===== src/rtl/ps2_key_decoder.sv =====
// PS/2 scan-code decoder: make/break/extended prefixes, per-key held state and pulses, event FIFO.
// Optional PS2_TYPEMATIC_FILTER_EN: ignore makes of keys already held (drops auto-repeat).
module ps2_key_decoder #(
    parameter int                    NUM_KEYS       = 6,
    parameter logic [9*NUM_KEYS-1:0] KEY_CODES      = {9'h075, 9'h072, 9'h06B, 9'h074, 9'h029, 9'h05A},
    parameter int                    FIFO_DEPTH     = 8,
    parameter int                    TIMEOUT_CYCLES = 50_000_000,
    localparam int                   IDX_W          = (NUM_KEYS > 1) ? $clog2(NUM_KEYS) : 1
) (
    input  logic                CLOCK,
    input  logic                reset_n,
    input  logic [7:0]          rx_data,
    input  logic                rx_valid,
    output logic [NUM_KEYS-1:0] key_state,
    output logic [NUM_KEYS-1:0] key_press,
    output logic [NUM_KEYS-1:0] key_release,
    output logic                evt_valid,
    input  logic                evt_ready,
    output logic [IDX_W-1:0]    evt_idx,
    output logic                evt_break,
    output logic                evt_overflow,
    input  logic                ovf_clr
);
    localparam int CNT_W = $clog2(TIMEOUT_CYCLES);
    localparam int PTR_W = $clog2(FIFO_DEPTH);

    typedef enum logic [1:0] {IDLE, EXT, BRK, EXTBRK} state_t;

    state_t           state, state_n;
    logic [CNT_W-1:0] cnt, cnt_n;
    logic             ev_fire, ev_brk, ev_ext, ctrl_clr, is_ctrl;
    logic             hit, repeat_make, push;
    logic [IDX_W-1:0] hit_idx;

    assign is_ctrl = (rx_data == 8'hAA) || (rx_data == 8'hFC) ||
                     (rx_data == 8'h00) || (rx_data == 8'hFF);

    always_ff @(posedge CLOCK or negedge reset_n) begin
        if (!reset_n) begin
            state <= IDLE;
            cnt   <= '0;
        end else begin
            state <= state_n;
            cnt   <= cnt_n;
        end
    end

    always_comb begin
        state_n  = state;
        cnt_n    = '0;
        ev_fire  = 1'b0;
        ev_brk   = 1'b0;
        ev_ext   = 1'b0;
        ctrl_clr = 1'b0;
        if (rx_valid) begin
            if (is_ctrl) begin
                ctrl_clr = 1'b1;
                state_n  = IDLE;
            end else begin
                unique case (state)
                    IDLE: begin
                        if (rx_data == 8'hE0)      state_n = EXT;
                        else if (rx_data == 8'hF0) state_n = BRK;
                        else                       ev_fire = 1'b1;
                    end
                    EXT: begin
                        if (rx_data == 8'hF0)      state_n = EXTBRK;
                        else if (rx_data == 8'hE0) state_n = EXT;
                        else begin
                            ev_fire = 1'b1;
                            ev_ext  = 1'b1;
                            state_n = IDLE;
                        end
                    end
                    BRK: begin
                        state_n = IDLE;
                        ev_fire = (rx_data != 8'hE0) && (rx_data != 8'hF0);
                        ev_brk  = 1'b1;
                    end
                    EXTBRK: begin
                        state_n = IDLE;
                        ev_fire = (rx_data != 8'hE0) && (rx_data != 8'hF0);
                        ev_brk  = 1'b1;
                        ev_ext  = 1'b1;
                    end
                    default: state_n = IDLE;
                endcase
            end
        end else if (state != IDLE) begin
            // A dangling prefix is abandoned after a long idle gap
            if (cnt == CNT_W'(TIMEOUT_CYCLES - 1)) state_n = IDLE;
            else                                   cnt_n   = cnt + 1'b1;
        end
    end

    // Descending scan so the lowest matching index wins
    always_comb begin
        hit     = 1'b0;
        hit_idx = '0;
        for (int i = NUM_KEYS - 1; i >= 0; i--) begin
            if (KEY_CODES[9*i +: 9] == {ev_ext, rx_data}) begin
                hit     = 1'b1;
                hit_idx = IDX_W'(i);
            end
        end
    end

`ifdef PS2_TYPEMATIC_FILTER_EN
    assign repeat_make = !ev_brk && key_state[hit_idx];
`else
    assign repeat_make = 1'b0;
`endif

    assign push = ev_fire && hit && !repeat_make;

    always_ff @(posedge CLOCK or negedge reset_n) begin
        if (!reset_n) begin
            key_state   <= '0;
            key_press   <= '0;
            key_release <= '0;
        end else begin
            key_press   <= '0;
            key_release <= '0;
            if (ctrl_clr) begin
                key_state <= '0;
            end else if (push) begin
                key_state[hit_idx]   <= !ev_brk;
                key_press[hit_idx]   <= !ev_brk;
                key_release[hit_idx] <= ev_brk;
            end
        end
    end

    // Event FIFO: entry = {idx, break}
    logic [IDX_W:0]   mem [FIFO_DEPTH];
    logic [PTR_W-1:0] wr_ptr, rd_ptr;
    logic [PTR_W:0]   count;
    logic             full, pop, do_push, drop;

    assign full      = (count == (PTR_W + 1)'(FIFO_DEPTH));
    assign evt_valid = (count != '0);
    assign pop       = evt_valid && evt_ready;
    assign do_push   = push && (!full || pop);
    assign drop      = push && full && !pop;
    assign evt_idx   = mem[rd_ptr][IDX_W:1];
    assign evt_break = mem[rd_ptr][0];

    always_ff @(posedge CLOCK or negedge reset_n) begin
        if (!reset_n) begin
            for (int i = 0; i < FIFO_DEPTH; i++) mem[i] <= '0;
            wr_ptr       <= '0;
            rd_ptr       <= '0;
            count        <= '0;
            evt_overflow <= 1'b0;
        end else begin
            if (do_push) begin
                mem[wr_ptr] <= {hit_idx, ev_brk};
                wr_ptr      <= wr_ptr + 1'b1;
            end
            if (pop) rd_ptr <= rd_ptr + 1'b1;
            case ({do_push, pop})
                2'b10:   count <= count + 1'b1;
                2'b01:   count <= count - 1'b1;
                default: count <= count;
            endcase
            if (drop)         evt_overflow <= 1'b1;
            else if (ovf_clr) evt_overflow <= 1'b0;
        end
    end
endmodule


===== config.mk =====
export PLATFORM = ihp-sg13g2
export DESIGN_NAME = ps2_key_decoder
export DESIGN_NICKNAME = d
export VERILOG_FILES = /design/src/rtl/ps2_key_decoder.sv
export SDC_FILE = /design/constraint.sdc
export NUM_CORES = 1
export LEC_CHECK = 0
export BUFFER_PORTS_ARGS = -buffer_cell sg13g2_buf_2
export CORE_UTILIZATION = 64
export DETAILED_ROUTE_END_ITERATION = 12
export PLACE_DENSITY = 0.89
export SYNTH_ARGS = -nofsm -noshare
export SYNTH_HDL_FRONTEND = slang
export SYNTH_SLANG_ARGS = --single-unit

===== constraint.sdc =====
create_clock -name CLOCK -period 3.12 [get_ports CLOCK]
set_clock_uncertainty 0.05 [all_clocks]
set_input_delay 0.312 -clock CLOCK [delete_from_list [all_inputs] [get_ports CLOCK]]
set_output_delay 0.312 -clock CLOCK [all_outputs]
set_load 0.03 [all_outputs]

==> summary.md, run 1 <==
| Metric | Value |
|---|---|
| Share of cells above drive strength 1 | `approximately 12%` |
| Vias | `about 3300` |
| Yosys cell types | `31` |
| GRT Total Usage | `~8.6%` |
| Post-cts hold buffer count | `0` |
| Worst Tran Pin Value | `roughly 0.42 ns` |
| Max Freq | `just over 500 MHz` |
| WS Path Type | `input pin to flop` |
| Metal3 wire len | `5540 µm` |
| Wire length on Metal2 | `7529 µm` |
| VDD IR max | `a little under 7 mV` |
| CTS max path bufs | `2` |
| Area occupied by multi-input gates | `around 3600 µm²` |
| Ant diodes | `0` |
| Post-CTS setup buffers | `0` |
| CTS-repair resized insts | `0` |
| Die H | `roughly 150 µm` |
| Initial DRC Count | `roughly 240` |
| Gate count after technology mapping | `444` |
| Detailed Place HPWL | `slightly above 10000 µm` |
| Tap cell count | `0` |
| Fillers | `around 530` |
| Remaining Overflow, GRT | `0` |
| Final worst-path cycle share | `63.31%` |
| Top routing layer in use | `Metal4` |
| Failing checks | `fanout limit` |
| Initial antenna violation count | `0` |
| Cell row count | `29` |
| Antenna Nets Post-Route | `0` |
| Fin crit period | `about 2.0 ns` |
| First-pass GRT wire length | `roughly 22000 µm` |
| Synth top area cells | `dfrbpq_1 52%, mux2_1 8.6%, nor2_1 4.7%` |
| Synthesis-to-layout area growth | `6.646%` |
| Hold Crit Class | `input pin to flop` |
| Synth top area share | `a little over 50%` |
| FF+latch count, synth | `89` |
| Worst Setup End Kind | `flop` |
| TritonCTS clock tree | `built` |
| Largest net degree at the start of global routing | `17` |
| Final Wtd Congestion | `0.4921` |
| Register area | `~4400 µm²` |
| Mapped Area | `between 8000 and 9000 µm²` |
| DRC | `0` |
| Critical Path Fanout Max | `8` |
| Dominant cell type by area after synthesis | `dfrbpq_1` |
| Max-fanout violation count | `1` |
| Vias per Instance | `roughly 6.8` |
| Die X | `about 150 µm` |
| Num Clock Sinks | `89` |
| Vias in the first global route | `~3400` |
| Placed Cells incl. Taps | `roughly 470` |
| Effective utilization at floorplan | `between 60% and 70%` |
| Core Box Area | `12520 µm²` |
| Slew margin rel. | `between 80 and 90%` |
| Startpoint types | `input pin` |
| Total negative slack | `0 ns` |
| P per Cell Area | `302.2 nW/µm²` |
| Post-synth net total | `between 400 and 500` |
| Max Slew Vio Count | `0` |
| Inserted Clock Buffers | `17` |
| Ports | `37` |
| Metal4 WL | `approximately 380 µm` |
| RSZ-0062 raised after global routing | `false` |
| Initial DRT Pass Iterations | `4` |
| CP arrival | `roughly 2.1 ns` |
| CTS H-Tree Depth | `4` |
| Worst skew pair latency | `approximately 0.33 ns` |
| Syn avg cell area | `roughly 19 µm²` |
| Drt wl/cell | `27.44 µm` |
| Nets | `about 500` |
| MaxCap Viol Count | `0` |
| Clock Tree Root | `buf_4` |
| Worst Path Required | `3.28 ns` |
| Finished Layout Cells | `490` |
| Synth warn | `1` |
| Final Setup Violations | `0` |
| Sequential area share after synthesis | `51.86%` |
| Worst hold margin | `roughly 0.11 ns` |
| Cell leakage power | `between 200 and 300 nW` |
| WL final | `~13000 µm` |
| Die area | `around 22000 µm²` |
| Hold Fails Final Rpt | `0` |
| Clk slew on worst S/H paths | `around 0.030 ns` |
| Status | `complete, but fails checks` |
| PortBufs | `36` |
==> where the power goes <==
| part | total [W] | switching, W | internal (W) |
|---|---|---|---|
| Combinational | 0.000356 | 0.000159 | 0.000197 |
| Sequential | 0.00168 | 0.0000521 | 0.00163 |
| Clock | 0.000676 | 0.000282 | 0.000393 |
==> logic make-up (layout without fill, tap and decap cells) <==
| group | Yosys count | in the layout | share of synthesized area, % |
|---|---|---|---|
| simple gates | 180 | 180 | 19.92 |
| xor+xnor | 35 | 35 | 6.042 |
| mux | 48 | 48 | 12.26 |
| compound gates | 34 | 34 | 4.098 |
| buf+inv | 58 | 104 | 5.827 |
| flops | 89 | 89 | 51.86 |
==> metrics by stage <==
stage	utilization (%)	total power (W)	area, µm²	setup WS (ns)
global route	71.60	0.002788	8967	1.069
finish	71.60	0.002710	8967	1.145
CTS	71.60	0.002716	8967	1.193
global placement	68.17	0.002032	8537	0.9971
floorplan	-	0.001972	8408	1.450
detailed placement	68.17	0.002048	8537	0.8569
==> flip-flops by register name, summed over array words and instances, names as in the netlist <==
register and count:
evt_overflow 1, rd_ptr 3, key_release 6, mem 32, state 2, key_state 6
key_press 6, cnt 26, count 4, wr_ptr 3
==> layout make-up <==
type / instances / area share [%]
Clock inverter: 7 / 0.4249
Inverter: 15 / 0.9106
Clock buffer: 17 / 4.371
Timing Repair Buffer: 65 / 5.989
Multi-Input combinational cell: 297 / 39.68
Sequential cell: 89 / 48.62
==> critical path, stage by stage <==
cell and delay, ns:
buf_2 0.06, buf_1 0.13, or2_1 0.20, nor4_2 0.22, nor3_2 0.10, a221oi_1 0.31, buf_1 0.24, nand4_1 0.34
mux2_1 0.22
==> layout by cell type, fill, tap and decap left out, types with 16 or more instances in the layout <==
cell type | netlist | final
buf_2 | 8 | 36
buf_8 | 1 | 16
nor2_1 | 54 | 54
nand2_1 | 24 | 24
xor2_1 | 19 | 19
nand3_1 | 19 | 19
o21ai_1 | 16 | 16
buf_1 | 25 | 29
inv_1 | 15 | 22
xnor2_1 | 16 | 16
dfrbpq_1 | 89 | 89
mux2_1 | 40 | 40
==> cells in the mapped netlist, drive strengths merged <==
master and n:
dfrbpq 89, nor2 54, buf 43, mux2 40
nand2 24, nand3 19, xor2 19, o21ai 16
xnor2 16, inv 15, nand4 15, nor3 12
and2 9, nor4 9, a21oi 8, mux4 8
nand2b 8, or2 8, and3 6, and4 5
nand3b 5, a221oi 4, a22oi 4, nor2b 4
a21o 2, or4 2
==> final timing paths <==
check	slack (ns)	depth (start not counted)	end	startpoint
worst max register to register	1.25	6	cnt[17]$_DFF_PN0_	cnt[2]$_DFF_PN0_
max in group asynchronous	2.00	5	mem[7]$_DFFE_PN0P_	reset_n
worst min-delay path	0.11	3	evt_overflow$_DFFE_PN0P_	ovf_clr
worst max-delay path	1.14	9	mem[7]$_DFFE_PN0P_	rx_data[0]
worst min register to register	0.24	1	rd_ptr[1]$_DFFE_PN0P_	rd_ptr[1]$_DFFE_PN0P_
min in group asynchronous	0.14	1	cnt[3]$_DFF_PN0_	reset_n
==> routing by layer <==
metal   up-vias  track usage, %
Metal5        -               0
Metal1     1689               -
Metal2     1558           23.27
Metal3       75           12.21
Metal4        0               0
No activity file was read; power rests on OpenSTA's default activity.
==> inputs of run 2 (changes only) <==
--- a/config.mk
+++ b/config.mk
@@ -5,10 +5,11 @@
 export SDC_FILE = /design/constraint.sdc
 export NUM_CORES = 1
 export LEC_CHECK = 0
+export ABC_AREA = 1
 export BUFFER_PORTS_ARGS = -buffer_cell sg13g2_buf_2
-export CORE_UTILIZATION = 64
+export CORE_UTILIZATION = 59
 export DETAILED_ROUTE_END_ITERATION = 12
-export PLACE_DENSITY = 0.89
+export PLACE_DENSITY = 0.84
 export SYNTH_ARGS = -nofsm -noshare
 export SYNTH_HDL_FRONTEND = slang
 export SYNTH_SLANG_ARGS = --single-unit
==> constraint.sdc (replaced) <==
create_clock -name CLOCK -period 1.93 [get_ports CLOCK]
set_clock_uncertainty 0.05 [all_clocks]
set_input_delay 0.193 -clock CLOCK [delete_from_list [all_inputs] [get_ports CLOCK]]
set_output_delay 0.193 -clock CLOCK [all_outputs]
set_load 0.03 [all_outputs]
==> run 2 against run 1 <==
The run still ends with fanout limit unresolved. Clock power is 61% higher. Count of clock-buffer cells in the layout stayed put. First-iteration DRC count is 2.5% higher. Non-clock buffer count is 27 higher.
==> summary.md, run 2 <==
| Metric | Value |
|---|---|
| Hold Crit Class | `input pin to asynchronous set/reset pin` |
| Ant diodes | `0 (unchanged)` |
| Hold Fails Final Rpt | `0 (unchanged)` |
| Placed instance area | `8421 µm² (-1.4%)` |
| Ports | `37 (unchanged)` |
| Final Wtd Congestion | `0.4976 (+1.1%)` |
| P per Cell Area | `506.2 nW/µm² (+67%)` |
| CTS H-Tree Depth | `4 (unchanged)` |
| CP most frequent cell | `nand2_2` |
| Nets | `615 (+23%)` |
| Synth top area cells | `dfrbpq_1 55%, nand2_1 6.7%, nor2_1 6.0%` |
| Synth top area share | `54.78% (+2.9 points)` |
| Clk slew on worst S/H paths | `0.03 ns (about the same)` |
| WL final | `14120 µm (+5.0%)` |
| Metal4 GRT Util | `0.3249% (+0.32 points)` |
| Core Box Area | `13120 µm² (+4.8%)` |
| Top reg by flops | `mem` |
| Crit path cell chain | `nand2_2 > nor2b_2 > nand2_2 > nor2b_2 > nand2_2 > nor2b_2 > nand3_1 > nor2b_2 > nand2_2 > inv_4 > nand2_2 > nor3_2 > nand3_1 > nor3_2 > nand3_1 > xnor2_1 > nor2_1` |
| Register area | `4364 µm² (about the same)` |
| Post-synth net total | `520 (+14%)` |
| Total negative slack | `0 ns (unchanged)` |
| Die area | `22850 µm² (+2.1%)` |
| Inserted Clock Buffers | `17 (unchanged)` |
| TritonCTS clock tree | `built` |
| Vias per Instance | `6.252 (-7.8%)` |
| VDD IR max | `7.162 mV (+2.9%)` |
| Metal2 Usage GRT | `22.07% (-1.2 points)` |
| Vias | `3795 (+14%)` |
| Final Setup Violations | `0 (unchanged)` |
| Detailed Place HPWL | `10440 µm (+1.6%)` |
| Pre-CTS setup slack | `-0.07195 ns (-0.9289 ns)` |
| Worst Path Required | `2.09 ns (-1.19 ns)` |
| Initial antenna violation count | `0 (unchanged)` |
| Max Freq | `~540 MHz` |
| Layer with the highest usage | `Metal2` |
| CP Buf/Inv Count | `1 (-2)` |
| Vias in the first global route | `3738 (+11%)` |
| Initial DRT Pass Iterations | `4 (unchanged)` |
| Metal3 wire len | `5907 µm (+6.6%)` |
| Cell row count | `30 (+3.4%)` |
| Clock Tree Root | `buf_4` |
| Die X | `151.2 µm (+1.0%)` |
| Failing checks | `fanout limit` |
| Post-route setup slack | `0.07433 ns (-1.070 ns)` |
| RSZ-0062 raised after global routing | `true` |
| Synth top cells by count | `89 x dfrbpq_1, 73 x nand2_1, 66 x nor2_1` |
| GRT Total Usage | `8.567% (+0.013 points)` |
| PortBufs | `36 (unchanged)` |
| Ys flop type | `dfrbpq_1` |
| Initial DRC Count | `249 (+2.5%)` |
| Status | `complete, but fails checks` |
| Max-fanout violation count | `1 (unchanged)` |
| Area occupied by multi-input gates | `3115 µm² (-12%)` |
| Dominant cell type by area after synthesis | `dfrbpq_1` |
| Final worst-path cycle share | `between 90 and 100%` |
| Drt wl/cell | `23.27 µm (-15%)` |
| Antenna Nets Post-Route | `0 (unchanged)` |
| First-pass GRT wire length | `22500 µm (+3.1%)` |
| Wire length on Metal2 | `7626 µm (+1.3%)` |
| Share of cells above drive strength 1 | `14.33% (+2.3 points)` |
| Sequential area share after synthesis | `54.78% (+2.9 points)` |
| FF+latch count, synth | `89 (unchanged)` |
| Synthesis-to-layout area growth | `13.06%` |
| Synth warn | `1 (unchanged)` |
| CP max stage delay | `0.19 ns (-0.15 ns)` |
| Num Clock Sinks | `89 (unchanged)` |
| Gate count after technology mapping | `507 (+14%)` |
| Cell family with most CP delay | `simple AND/OR/NAND/NOR gates` |
| Startpoint types | `flop` |
| CP arrival | `2.01 ns (-0.13 ns)` |
| Mapped Area | `7960 µm² (-5.3%)` |
| Worst Reg-to-Reg Cells | `17 (+11)` |
| Most common library cell in the layout ignoring fill and taps | `dfrbpq_1` |
| Die H | `151.2 µm (+1.0%)` |
| Max Slew Vio Count | `0 (unchanged)` |
| Critical Path Fanout Max | `3 (-5)` |
| Slew margin rel. | `82.65% (-0.41 points)` |
| Final Util | `68.60% (-3.0 points)` |
| Effective utilization at floorplan | `60.68% (-6.5 points)` |
| Syn avg cell area | `15.70 µm² (-17%)` |
| MaxCap Viol Count | `0 (unchanged)` |
| Biggest regs | `mem x32, cnt x26` |
| Yosys cell types | `31 (unchanged)` |
| Critical Path Slowest Stage Cell | `dfrbpq_2` |
| Worst r2r dst | `cnt[25]$_DFF_PN0_` |
| Placed Cells incl. Taps | `565 (+21%)` |
| CTS max path bufs | `2 (unchanged)` |
| Remaining Overflow, GRT | `0 (unchanged)` |
| Design area | `8999 µm² (+0.36%)` |
| Worst Tran Pin Value | `0.4349 ns (+0.01022 ns)` |
| Internal reg-to-reg setup slack | `0.07 ns (-1.18 ns)` |
| Largest net degree at the start of global routing | `17 (unchanged)` |
| RR Startpoint | `cnt[0]$_DFF_PN0_` |
| Commonest non-fill, non-tap cells in the layout | `87 x dfrbpq_1, 73 x nand2_1, 67 x inv_1` |
| Fin crit period | `1.856 ns` |
| Cell leakage power | `306.4 nW (+11%)` |
| Metal4 WL | `570 µm (+51%)` |
| WP depth | `17 (+8)` |
| Worst Setup End Kind | `flop` |
| Fillers | `616 (+16%)` |
| DRC | `0 (unchanged)` |
| Crit path to | `cnt[25]$_DFF_PN0_` |
| WS Path Type | `flop to flop` |
| Tap cell count | `0 (unchanged)` |
| Max reg flops | `32 (unchanged)` |
| Metal3 Usage GRT | `12.94% (+0.73 points)` |
| Most frequent cell after synthesis | `dfrbpq_1` |
| Worst skew pair latency | `0.33 ns (about the same)` |
| CP startpoint | `cnt[0]$_DFF_PN0_` |
| Finished Layout Cells | `607 (+24%)` |
## run 2: cell count changes after synthesis, moves of 9 or more
cell,before,now
buf_1,25,7
inv_1,15,60
mux2_1,40,4
nand2_1,24,73
nand2_2,0,9
nand4_1,15,4
nor2_1,54,66
nor3_1,11,26
o21ai_1,16,44
xor2_1,19,3
## run 2: where the power goes
part,switching (W),internal (W)
combinational,0.000463,0.000247
clock,0.000453,0.000636
sequential,0.0000805,0.00268
total,0.000996,0.00356
## run 2: how the worst min path moves through the flow
| stage | start | to | slack [ns] | cells past startpoint |
|---|---|---|---|---|
| after floorplan | cnt[0]$_DFF_PN0_ | cnt[0]$_DFF_PN0_ | 0.21 | 1 |
| after global placement | cnt[0]$_DFF_PN0_ | cnt[0]$_DFF_PN0_ | 0.22 | 1 |
| after detailed placement | cnt[0]$_DFF_PN0_ | cnt[0]$_DFF_PN0_ | 0.23 | 1 |
| after CTS | reset_n | count[2]$_DFFE_PN0P_ | 0.04 | 1 |
| after global routing | reset_n | count[0]$_DFFE_PN0P_ | 0.03 | 1 |
| final | reset_n | count[1]$_DFFE_PN0P_ | 0.05 | 1 |
## run 2: kinds of logic (layout without fill, tap and decap cells)
| group | after synthesis | in the layout | share of synthesized area, % |
|---|---|---|---|
| AND/OR/NAND/NOR | 252 | 252 | 27.15 |
| flip-flops | 89 | 89 | 54.78 |
| buffers and inverters | 78 | 178 | 6.132 |
| XOR/XNOR | 11 | 11 | 2.006 |
| multiplexers | 4 | 4 | 0.9118 |
| AO/OA/AOI/OAI | 73 | 73 | 9.025 |
## run 2: layer usage
layer	vias up	share of wire, %
Metal3	92	42
Metal4	2	4.0
Metal5	-	0.13
Metal2	1777	54
Metal1	1924	-
## run 2: repair_timing
action                                  CTS  global route
setup buffers                             2            15
hold endpoints to repair                  1             0
endpoints found under the setup margin    3            12
gates resized for setup                   0             3
pin swaps                                 1             9
hold buffers                              1             0
## run 2: cell type report
| class | instances | area share (%) |
|---|---|---|
| clock buffer | 17 | 4.355 |
| clock inverter | 7 | 0.4234 |
| inverter | 62 | 3.831 |
| multi-input combinational | 340 | 34.62 |
| sequential | 89 | 48.49 |
| timing repair buffer | 92 | 8.286 |
## run 2: metrics by stage
stage / hold slack [ns] / total power (W)
after floorplan: 0.2079 / 0.003241
after global placement: 0.2175 / 0.003438
after detailed placement: 0.2268 / 0.003468
after CTS: 0.03973 / 0.004562
after global routing: 0.03116 / 0.004736
final: 0.05056 / 0.004556
